**src/rtl/led_glow_pkg.sv**
```systemverilog
// -----------------------------------------------------------------------------
// led_glow_pkg
// Shared constants for the LED breathing-glow block so board-level code can
// instantiate led_glow with the same defaults it was built around.
//   LED_GLOW_CNT_WIDTH  : default width of the free-running period counter
//   LED_GLOW_DUTY_WIDTH : default duty resolution in bits
// -----------------------------------------------------------------------------
package led_glow_pkg;

    localparam int LED_GLOW_CNT_WIDTH  = 24;
    localparam int LED_GLOW_DUTY_WIDTH = 4;

endpackage : led_glow_pkg

```
**src/rtl/led_glow_dsm.sv**
```systemverilog
// -----------------------------------------------------------------------------
// delta_sigma_mod
// First-order accumulator-carry modulator. Each edge the residue is added to
// the duty value. The carry out of that sum becomes the 1-bit output, so over
// 2^DUTY_WIDTH edges at a constant duty d the output is high on exactly d of
// them.
// Ports:
//   clk   : system clock, rising edge
//   rst   : asynchronous active-high reset, clears the accumulator
//   duty  : requested density, DUTY_WIDTH bits
//   pulse : modulated output, taken straight from the accumulator carry flop
// -----------------------------------------------------------------------------
module delta_sigma_mod
    import led_glow_pkg::*;
#(
    parameter int DUTY_WIDTH = LED_GLOW_DUTY_WIDTH
) (
    input  logic                  clk,
    input  logic                  rst,
    input  logic [DUTY_WIDTH-1:0] duty,
    output logic                  pulse
);

    // acc_q[DUTY_WIDTH] is the carry, the low bits are the residue.
    logic [DUTY_WIDTH:0] acc_d;
    logic [DUTY_WIDTH:0] acc_q;

    // Next accumulator value: the previous carry is dropped and the residue is added to the duty.
    always_comb begin
        acc_d = {1'b0, acc_q[DUTY_WIDTH-1:0]} + {1'b0, duty};
    end

    // Accumulator register with asynchronous clear.
    always_ff @(posedge clk or posedge rst) begin
        if (rst) begin
            acc_q <= {(DUTY_WIDTH+1){1'b0}};
        end else begin
            acc_q <= acc_d;
        end
    end

    // The carry flop drives the output directly, with no logic after the flop.
    assign pulse = acc_q[DUTY_WIDTH];

endmodule : delta_sigma_mod

```
**src/rtl/led_glow.sv**
```systemverilog
// -----------------------------------------------------------------------------
// led_glow
// Breathing LED driver. A free-running counter is folded into a triangle-wave
// duty value, and a delta-sigma modulator turns that value into a pulse density
// on the LED. The full breathe period is 2^CNT_WIDTH clocks. Each brightness
// level is held for 2^(CNT_WIDTH-1-DUTY_WIDTH) clocks. CNT_WIDTH must be at
// least DUTY_WIDTH+2.
// Ports:
//   clk : system clock, rising edge
//   rst : asynchronous active-high reset (counter and accumulator cleared)
//   LED : LED drive, 1 = on, taken directly from a flop
// -----------------------------------------------------------------------------
module led_glow
    import led_glow_pkg::*;
#(
    parameter int CNT_WIDTH  = LED_GLOW_CNT_WIDTH,
    parameter int DUTY_WIDTH = LED_GLOW_DUTY_WIDTH
) (
    input  logic clk,
    input  logic rst,
    output logic LED
);

    logic [CNT_WIDTH-1:0]  cnt_d;
    logic [CNT_WIDTH-1:0]  cnt_q;
    logic [DUTY_WIDTH-1:0] ramp_s;
    logic [DUTY_WIDTH-1:0] duty_s;

    // Period counter increment. It wraps naturally at 2^CNT_WIDTH.
    always_comb begin
        cnt_d = cnt_q + {{(CNT_WIDTH-1){1'b0}}, 1'b1};
    end

    // Period counter register with asynchronous clear.
    always_ff @(posedge clk or posedge rst) begin
        if (rst) begin
            cnt_q <= {CNT_WIDTH{1'b0}};
        end else begin
            cnt_q <= cnt_d;
        end
    end

    // Triangle mapping. The first half-period counts down from full brightness
    // and the second half counts back up. Because of this, duty is all-ones on
    // both sides of the counter wrap and the wrap does not glitch.
    always_comb begin
        ramp_s = cnt_q[CNT_WIDTH-2 -: DUTY_WIDTH];
        if (cnt_q[CNT_WIDTH-1]) begin
            duty_s = ramp_s;
        end else begin
            duty_s = ~ramp_s;
        end
    end

    delta_sigma_mod #(
        .DUTY_WIDTH (DUTY_WIDTH)
    ) u_dsm (
        .clk   (clk),
        .rst   (rst),
        .duty  (duty_s),
        .pulse (LED)
    );

endmodule : led_glow

```
**config.mk**
```make
export PLATFORM = ihp-sg13g2
export DESIGN_NAME = led_glow
export DESIGN_NICKNAME = d
export VERILOG_FILES = /design/src/rtl/led_glow_pkg.sv /design/src/rtl/led_glow_dsm.sv /design/src/rtl/led_glow.sv
export SDC_FILE = /design/constraint.sdc
export NUM_CORES = 1
export LEC_CHECK = 0
export BUFFER_PORTS_ARGS = -buffer_cell sg13g2_buf_1
export CAP_MARGIN = 25
export CORE_MARGIN = 24
export CORE_UTILIZATION = 45
export DETAILED_ROUTE_END_ITERATION = 16
export PLACE_DENSITY = 0.71
export SKIP_CTS_REPAIR_TIMING = 1
export SYNTH_ARGS = -nofsm -noshare
export SYNTH_HDL_FRONTEND = slang
export SYNTH_SLANG_ARGS = --single-unit
```
**constraint.sdc**
```tcl
create_clock -name clk -period 3 [get_ports clk]
set_input_delay 0.15 -clock clk [delete_from_list [all_inputs] [get_ports clk]]
set_output_delay 0.15 -clock clk [all_outputs]
set_load 0.005 [all_outputs]
```
==> flow_summary.yaml, run 1 <==
cells_and_area:
  layout_common_cells: "29 x dfrbpq_1, 26 x xnor2_1, 15 x nand2_1"
  syn_to_final_growth_pct: 4.70
  final_common_cell: "dfrbpq_1"
  nFillCells: 306
  nets: 162
  diodes: 0
  drive_above_1_share_pct: 6.21
outcome:
  outcome: "finished clean"
die:
  die_h_um: 125
  tap-cell-count: 0
  std_cell_rows: 19
  die-area_um2: 15700
  coreArea_um2: 5550
  ios: 3
  die_w_um: 125
  initial_utilization_pct: 48.7
clock_tree:
  clock_path_buffers: 2
  clk_pin_slew_ns: 0.04
  h-tree-depth: 3
  clock_sinks: 29
  cts_buffers: 9
  clk_latency_ns: 0.21
  cts_tree: "done"
  cts_root_buf: "buf_4"
worst_hold_path:
  hold_class: "input pin to asynchronous set/reset pin"
sta:
  drv_slew: 0
  min_period_ns: 1.36
  finalHoldViolCount: 0
  rsz0062_at_grt: "no"
  finalSetupViolCount: 0
  drv_fanout: 0
  fin_setup_tns_ns: 0
  timing.fmax_mhz: 737
  period_share_pct: 45.2
  finClkSkew_ns: 0.00519
  max-slew-margin-rel_pct: 90.5
  worst_pin_slew_ns: 0.237
detailed_routing:
  drc: 0
  via_per_inst: 6.48
  num_vias: 1044
  ant_nets: 0
  firstDrtPassIters: 4
  drtIter0Drc: 45
  wl_per_cell_um: 22.1
  drt-total-wl_mm: 3.57
worst_setup_path:
  start_kind: "flop"
  arrival_ns: 1.44
  critPathRequiredTime_ns: 3.09
  crit_fanout: 8
  rr_worst_depth: 5
  crit_type: "flop to flop"
  cp-end-kind: "flop"
power:
  ir_worst_vdd_v: 0.00200
  p_seq_share_pct: 70.9
  pwr-share-clk_pct: 28.2
  p_comb_share_pct: 0.9
  internal-power_uw: 623
  total_power_uw: 719
  cellPowerDensity_nw_per_um2: 254
  p_switching_uw: 95.7
  p_sw_share_pct: 13.3
  p_leak_nw: 186
synth:
  netlist_area_um2: 2700
  syn_inst: 145
  synth_cell_type_count: 23
  yosysSeqAreaShare_pct: 52.6
  syn_avg_cell_area_um2: 18.6
  ys.flop_type: "dfrbpq_1"
  synth_fp_nets: 147
  ys_ff_latch: 29
  yosysWarnings: 1
grt:
  grt-ovfl-total: 0
  grt_first_pass_wirelength_mm: 5.95
  grt_usage_pct: 3.40
  antenna_found_initial: 0
  grt_max_degree: 9
  grt_pass1_vias: 1085
placement:
  place_congestion: 0.460
  portBuffers: 2
  dp.final_hpwl_mm: 2.55
job:
  maxCapViolCount: 0
[registers in the layout, summed over array words and instances, names as in the netlist]
| name | cells |
|---|---|
| cnt_q | 24 |
| u_dsm.acc_q | 5 |
[path summary, 6_finish.rpt]
check,start,end,slack [ns]
setup / recovery,cnt_q[0],cnt_q[20],1.64
hold / removal,rst,u_dsm.acc_q[3],0.26
setup reg to reg,cnt_q[0],cnt_q[20],1.64
hold reg to reg,cnt_q[7],cnt_q[7],0.29
max in group asynchronous,rst,cnt_q[22],2.31
min in group clk,cnt_q[7],cnt_q[7],0.29
[metal layers]
metal	vias to the layer above	track usage, %	wire [µm]
Metal5	-	0	0
Metal3	14	5.07	1540
Metal2	482	8.98	1980
Metal4	0	0	45
Metal1	548	-	-
[synth_stat cells, types with 3 or more instances]
cell type / number / share of area (%)
dfrbpq_1: 29 / 53
xnor2_1: 26 / 14
nand2_1: 15 / 4.0
nand4_1: 10 / 4.0
nand3_1: 9 / 3.0
nor2_1: 7 / 1.9
inv_1: 6 / 1.2
xor2_1: 6 / 3.2
a221oi_1: 4 / 2.1
and2_1: 4 / 1.3
o21ai_1: 4 / 1.3
a21oi_1: 3 / 1.0
and3_1: 3 / 1.4
buf_1: 3 / 0.81
buf_8: 3 / 2.6
nor3_1: 3 / 1.0
[worst max-delay path, stage by stage (launching register included)]
cell and delay, ns:
dfrbpq_1 0.23, nand4_1 0.22, nor3_2 0.20, and3_1 0.26, nand4_1 0.17, xnor2_1 0.14
[metrics by stage]
step,setup slack [ns],cells,hold slack [ns],util [%],area [µm²]
global placement,1.75,149,0.268,48.3,2680
detailed placement,1.67,149,0.282,48.3,2680
finish,1.64,161,0.259,51.0,2830
floorplan,1.85,145,0.259,-,2700
global route,1.53,161,0.258,51.0,2830
CTS,1.65,161,0.255,51.0,2830
[final cells by class]
class | instances | area (µm²) | area share [%]
Sequential cell | 29 | 1420 | 50.2
Multi-Input combinational cell | 104 | 1160 | 40.9
Clock buffer | 9 | 131 | 4.62
Timing Repair Buffer | 10 | 72.6 | 2.57
Inverter | 6 | 32.7 | 1.15
Clock inverter | 3 | 16.3 | 0.577
[logic make-up (layout without fill, tap and decap cells)]
| family | count (synthesis) | count (layout) | synth area share (%) |
|---|---|---|---|
| AOI/OAI and AO/OA | 14 | 14 | 5.84 |
| xor gates and xnor gates | 32 | 32 | 17.2 |
| and+or+nand+nor | 58 | 58 | 19.7 |
| DFF | 29 | 29 | 52.6 |
| buffers and inverters | 12 | 28 | 4.63 |
[power by group through the flow]
| stage | Sequential, mW | Clock [mW] | Combinational (mW) |
|---|---|---|---|
| after global placement | 0.515 | 0 | 0.00594 |
| after detailed placement | 0.515 | 0 | 0.00632 |
| after CTS | 0.510 | 0.207 | 0.00640 |
| final | 0.510 | 0.203 | 0.00623 |
| after floorplan | 0.515 | 0 | 0.00362 |
| after global routing | 0.510 | 0.225 | 0.00693 |
Note: power is estimated with default switching activity, not from simulation.
==> inputs of run 2 (changes only) <==
Settings changed: PLACE_DENSITY 0.71 to 0.73.
Clock period 3 ns to 1.2 ns, I/O delays scaled along.
==> run 2 against run 1 <==
  * Global-route usage is 0.071 points higher
  * Worst setup slack got worse by 1.6 ns
  * Critical path depth grew 1
  * Design area is 2.8% higher
  * Sequential cell count is the same
  * Sequential power grew to 2.5 times the previous value
  * Count of clock-buffer cells in the layout unchanged
  * Largest cell class unchanged
==> flow_summary.yaml, run 2 (synthesis results as in run 1) <==
power:
  cellPowerDensity_nw_per_um2: 619
  p_seq_share_pct: 70.9
  p_comb_share_pct: 0.9
  ir_worst_vdd_v: 0.00292
  p_switching_uw: 240
  p_sw_share_pct: 13.3
  internal-power_mw: 1.56
  p_leak_nw: 180
  pwr-share-clk_pct: 28.2
detailed_routing:
  wl_metal4_um: 45
  drc: 0
  wl_metal2_mm: 1.95
  drtIter0Drc: 51
  via_per_inst: 6.44
  firstDrtPassIters: 4
  ant_nets: 0
  dr_wl_metal3_mm: 1.56
  wl_per_cell_um: 21.0
  num_vias: 1088
  drt-total-wl_mm: 3.55
worst_setup_path:
  crit_fanout: 3
  arrival_ns: 1.21
  regToRegSetupSlack_ns: 0.08
  critPathRequiredTime_ns: 1.29
  rr_worst_depth: 6
  crit_type: "flop to flop"
  r2r_start: "cnt_q[2]"
  rr_endpoint: "cnt_q[22]"
  cp-end-kind: "flop"
  start_kind: "flop"
sta:
  drv_slew: 0
  fin_setup_tns_ns: 0
  finalHoldViolCount: 0
  drv_fanout: 0
  period_share_pct: 93.4
  min_period_ns: 1.12
  worst_pin_slew_ns: 0.239
  finalSetupViolCount: 0
  timing.fmax_mhz: 892
  max-slew-margin-rel_pct: 90.5
  rsz0062_at_grt: "yes"
  finClkSkew_ns: 0.00445
placement:
  place_congestion: 0.458
  portBuffers: 2
  dp.final_hpwl_mm: 2.69
  dp.cells: 157
cells_and_area:
  largest_register_ffs: 24
  regMostFlops: "cnt_q"
  final_util_pct: 52.4
  nets: 170
  regArea_um2: 1420
  reg.largest.list: "cnt_q x24, u_dsm.acc_q x5"
  multi_input_area_um2: 1170
  stdcell_count: 169
  nFillCells: 300
  layout_common_cells: "27 x dfrbpq_1, 26 x xnor2_1, 17 x buf_1"
  drive_above_1_share_pct: 9.47
  final_common_cell: "dfrbpq_1"
  diodes: 0
  syn_to_final_growth_pct: 7.59
grt:
  grt_pass1_vias: 1085
  grt_max_degree: 9
  grt-ovfl-total: 0
  antenna_found_initial: 0
  grt_usage_pct: 3.47
  grt_first_pass_wirelength_mm: 6.20
die:
  die_h_um: 125
  die_w_um: 125
  initial_utilization_pct: 48.7
  ios: 3
  die-area_um2: 15700
  std_cell_rows: 19
  coreArea_um2: 5550
  tap-cell-count: 0
clock_tree:
  cts_root_buf: "buf_4"
  clock_sinks: 29
  clock_path_buffers: 2
  clk_latency_ns: 0.21
  cts_buffers: 9
  cts_tree: "done"
  h-tree-depth: 3
  clk_pin_slew_ns: 0.04
job:
  maxCapViolCount: 0
worst_hold_path:
  hold_class: "input pin to asynchronous set/reset pin"
outcome:
  outcome: "finished clean"
==> run 2: cell count changes in the layout (fill, tap and decap cells not counted) <==
cell,change
and3_2,+1
dfrbpq_2,+2
nor3_1,-2
buf_2,+1
nor3_2,+2
and3_1,-1
buf_1,+7
dfrbpq_1,-2
==> run 2: routing by layer <==
metal | GRT usage, % | up-vias | share of wire, %
Metal1 | - | 568 | -
Metal2 | 8.89 | 499 | 55
Metal3 | 5.38 | 21 | 44
Metal4 | 0 | 0 | 1.3
Metal5 | 0 | - | 0
==> run 2: power groups by stage <==
stage	clock (mW)	sequential, mW	combinational (mW)
floorplan	0	1.29	0.00903
global placement	0	1.29	0.0149
detailed placement	0	1.29	0.0160
CTS	0.515	1.28	0.0161
global route	0.558	1.27	0.0178
finish	0.507	1.28	0.0158
==> run 2: worst max-delay path: stages, from the launching register on <==
cell      delay (ns)
dfrbpq_2        0.20
nand4_1         0.16
nor3_2          0.14
buf_2           0.12
nand3_1         0.16
nor3_2          0.11
xor2_1          0.11
==> run 2: worst max path at each step <==
stage | slack, ns | to | startpoint
4_1_cts | -0.004 | cnt_q[16] | cnt_q[4]
3_5_place_dp | 0.005 | cnt_q[16] | cnt_q[2]
3_3_place_gp | 0.05 | cnt_q[22] | cnt_q[6]
2_1_floorplan | 0.05 | cnt_q[20] | cnt_q[0]
5_1_grt | -0.02 | cnt_q[22] | cnt_q[2]
6_report | 0.08 | cnt_q[22] | cnt_q[2]
==> run 2: final cells by class <==
type                       instances  share of cell area, %
timing repair buffer              18                   4.56
sequential                        29                   49.0
multi-input combinational        104                   40.3
clock buffer                       9                   4.49
clock inverter                     3                  0.562
inverter                           6                   1.12
==> run 2: stage by stage <==
step / hold WS [ns] / cell area [µm²] / power [mW] / worst slack, ns
after global placement: 0.270 / 2740 / 1.30 / 0.0486
after detailed placement: 0.283 / 2740 / 1.30 / 0.00475
final: 0.182 / 2910 / 1.80 / 0.0790
after global routing: 0.191 / 2910 / 1.85 / -0.0203
after CTS: 0.180 / 2890 / 1.81 / -0.00350
after floorplan: 0.215 / 2700 / 1.30 / 0.0475
==> inputs of run 3 (changes only) <==
Settings changed: PLACE_DENSITY 0.73 to default, RECOVER_POWER from default to 100.
==> run 3 against run 2 <==
  * Die area unchanged
  * Wire length down 1.7%
  * Final cell count is 3.6% higher
  * Global-route usage about the same
==> flow_summary.yaml, run 3 (synthesis results as in run 1) <==
power:
  ir_worst_vdd_v: 0.00353
  p_leak_nw: 176
  total_power_mw: 1.79
  cellPowerDensity_nw_per_um2: 607
detailed_routing:
  drtIter0Drc: 57
  drc: 0
  drt-total-wl_mm: 3.49
  wl_per_cell_um: 20.0
  firstDrtPassIters: 4
  num_vias: 1041
  via_per_inst: 5.95
  ant_nets: 0
worst_setup_path:
  cp-end-kind: "flop"
  crit_fanout: 8
  crit_type: "flop to flop"
  r2r_start: "cnt_q[6]"
  cp_top_family: "simple AND/OR/NAND/NOR gates"
  critPathRequiredTime_ns: 1.29
  start_kind: "flop"
  arrival_ns: 1.22
  cp_num_cells: 6
  crit_chain: "nand4_1, nor3_2, and3_2, buf_1, nand2_2, xnor2_1"
  slowest_delay_ns: 0.22
  rr_worst_depth: 6
  slowest_stage: "and3_2"
  startpoint: "cnt_q[6]"
  crit_buf_inv: 1
sta:
  period_share_pct: 94.7
  rsz0062_at_grt: "yes"
  finalHoldViolCount: 0
  drv_slew: 0
  timing.fmax_mhz: 880
  min_period_ns: 1.14
  worst_pin_slew_ns: 0.262
  hold_slack_ns: 0.212
  finalSetupViolCount: 0
  drv_fanout: 0
  finClkSkew_ns: 0.00458
  max-slew-margin-rel_pct: 89.6
grt:
  grt_usage_pct: 3.42
  grt_first_pass_wirelength_mm: 6.04
  grt_pass1_vias: 1136
  grt-ovfl-total: 0
  antenna_found_initial: 0
  grt_max_degree: 9
cells_and_area:
  regMostFlops: "cnt_q"
  final_common_cell: "dfrbpq_1"
  reg.largest.list: "cnt_q x24, u_dsm.acc_q x5"
  final_util_pct: 53.3
  syn_to_final_growth_pct: 9.47
  diodes: 0
  final_area_um2: 2960
  drive_above_1_share_pct: 10.9
  layout_common_cells: "27 x dfrbpq_1, 26 x xnor2_1, 22 x buf_1"
  nFillCells: 311
  nets: 176
  largest_register_ffs: 24
die:
  initial_utilization_pct: 48.7
  die-area_um2: 15700
  tap-cell-count: 0
  std_cell_rows: 19
  die_h_um: 125
  ios: 3
  die_w_um: 125
  coreArea_um2: 5550
placement:
  placed_area_um2: 2770
  portBuffers: 2
  dp.final_hpwl_mm: 2.51
  place_congestion: 0.462
clock_tree:
  h-tree-depth: 3
  cts_buffers: 9
  clock_sinks: 29
  clock_path_buffers: 2
  clk_pin_slew_ns: 0.04
  clk_latency_ns: 0.21
  cts_tree: "done"
  cts_root_buf: "buf_4"
job:
  maxCapViolCount: 0
outcome:
  outcome: "finished clean"
worst_hold_path:
  hold_class: "input pin to asynchronous set/reset pin"
## run 3: power by group
part / total (mW) / switching (mW) / internal [mW]
logic: 0.0149 / 0.0124 / 0.00244
clock network: 0.502 / 0.221 / 0.281
registers: 1.28 / 0 / 1.28
total: 1.79 / 0.233 / 1.56
## run 3: per-stage QoR
step | TNS, ns | std cells | setup WS [ns]
6_report | 0 | 175 | 0.0636
3_5_place_dp | 0 | 158 | 0.00612
5_1_grt | -0.287 | 175 | -0.0504
3_3_place_gp | 0 | 158 | 0.0515
2_1_floorplan | 0 | 145 | 0.0475
4_1_cts | -0.00843 | 170 | -0.00833
## run 3: final timing paths
check                                 endpoint  slack, ns
worst max-delay path                 cnt_q[18]       0.06
worst min-delay path            u_dsm.acc_q[2]       0.21
worst max register to register       cnt_q[18]       0.06
worst min register to register       cnt_q[16]       0.28
max in group asynchronous             cnt_q[1]       0.54
min in group clk                     cnt_q[16]       0.28
## run 3: layout make-up
cell class                 instances  area [µm²]  area share, %
clock buffer                       9         131           4.42
clock inverter                     3        16.3          0.552
inverter                           6        32.7           1.10
multi-input combinational        104        1180           39.8
sequential                        29        1420           48.2
timing repair buffer              24         178           6.01
## run 3: worst register-to-register path: cells and delay by family, from the launching register on
kind,cells,stage delay (ns)
AND/OR/NAND/NOR,4,0.60
flip-flops,1,0.21
buffers and inverters,1,0.10
XOR/XNOR,1,0.10
## run 3: per-layer routing
| layer | track usage (%) | share of wire [%] | wire (µm) |
|---|---|---|---|
| Metal2 | 8.15 | 54 | 1880 |
| Metal3 | 5.79 | 46 | 1590 |
| Metal4 | 0 | 0.57 | 20 |
| Metal5 | 0 | 0 | 0 |
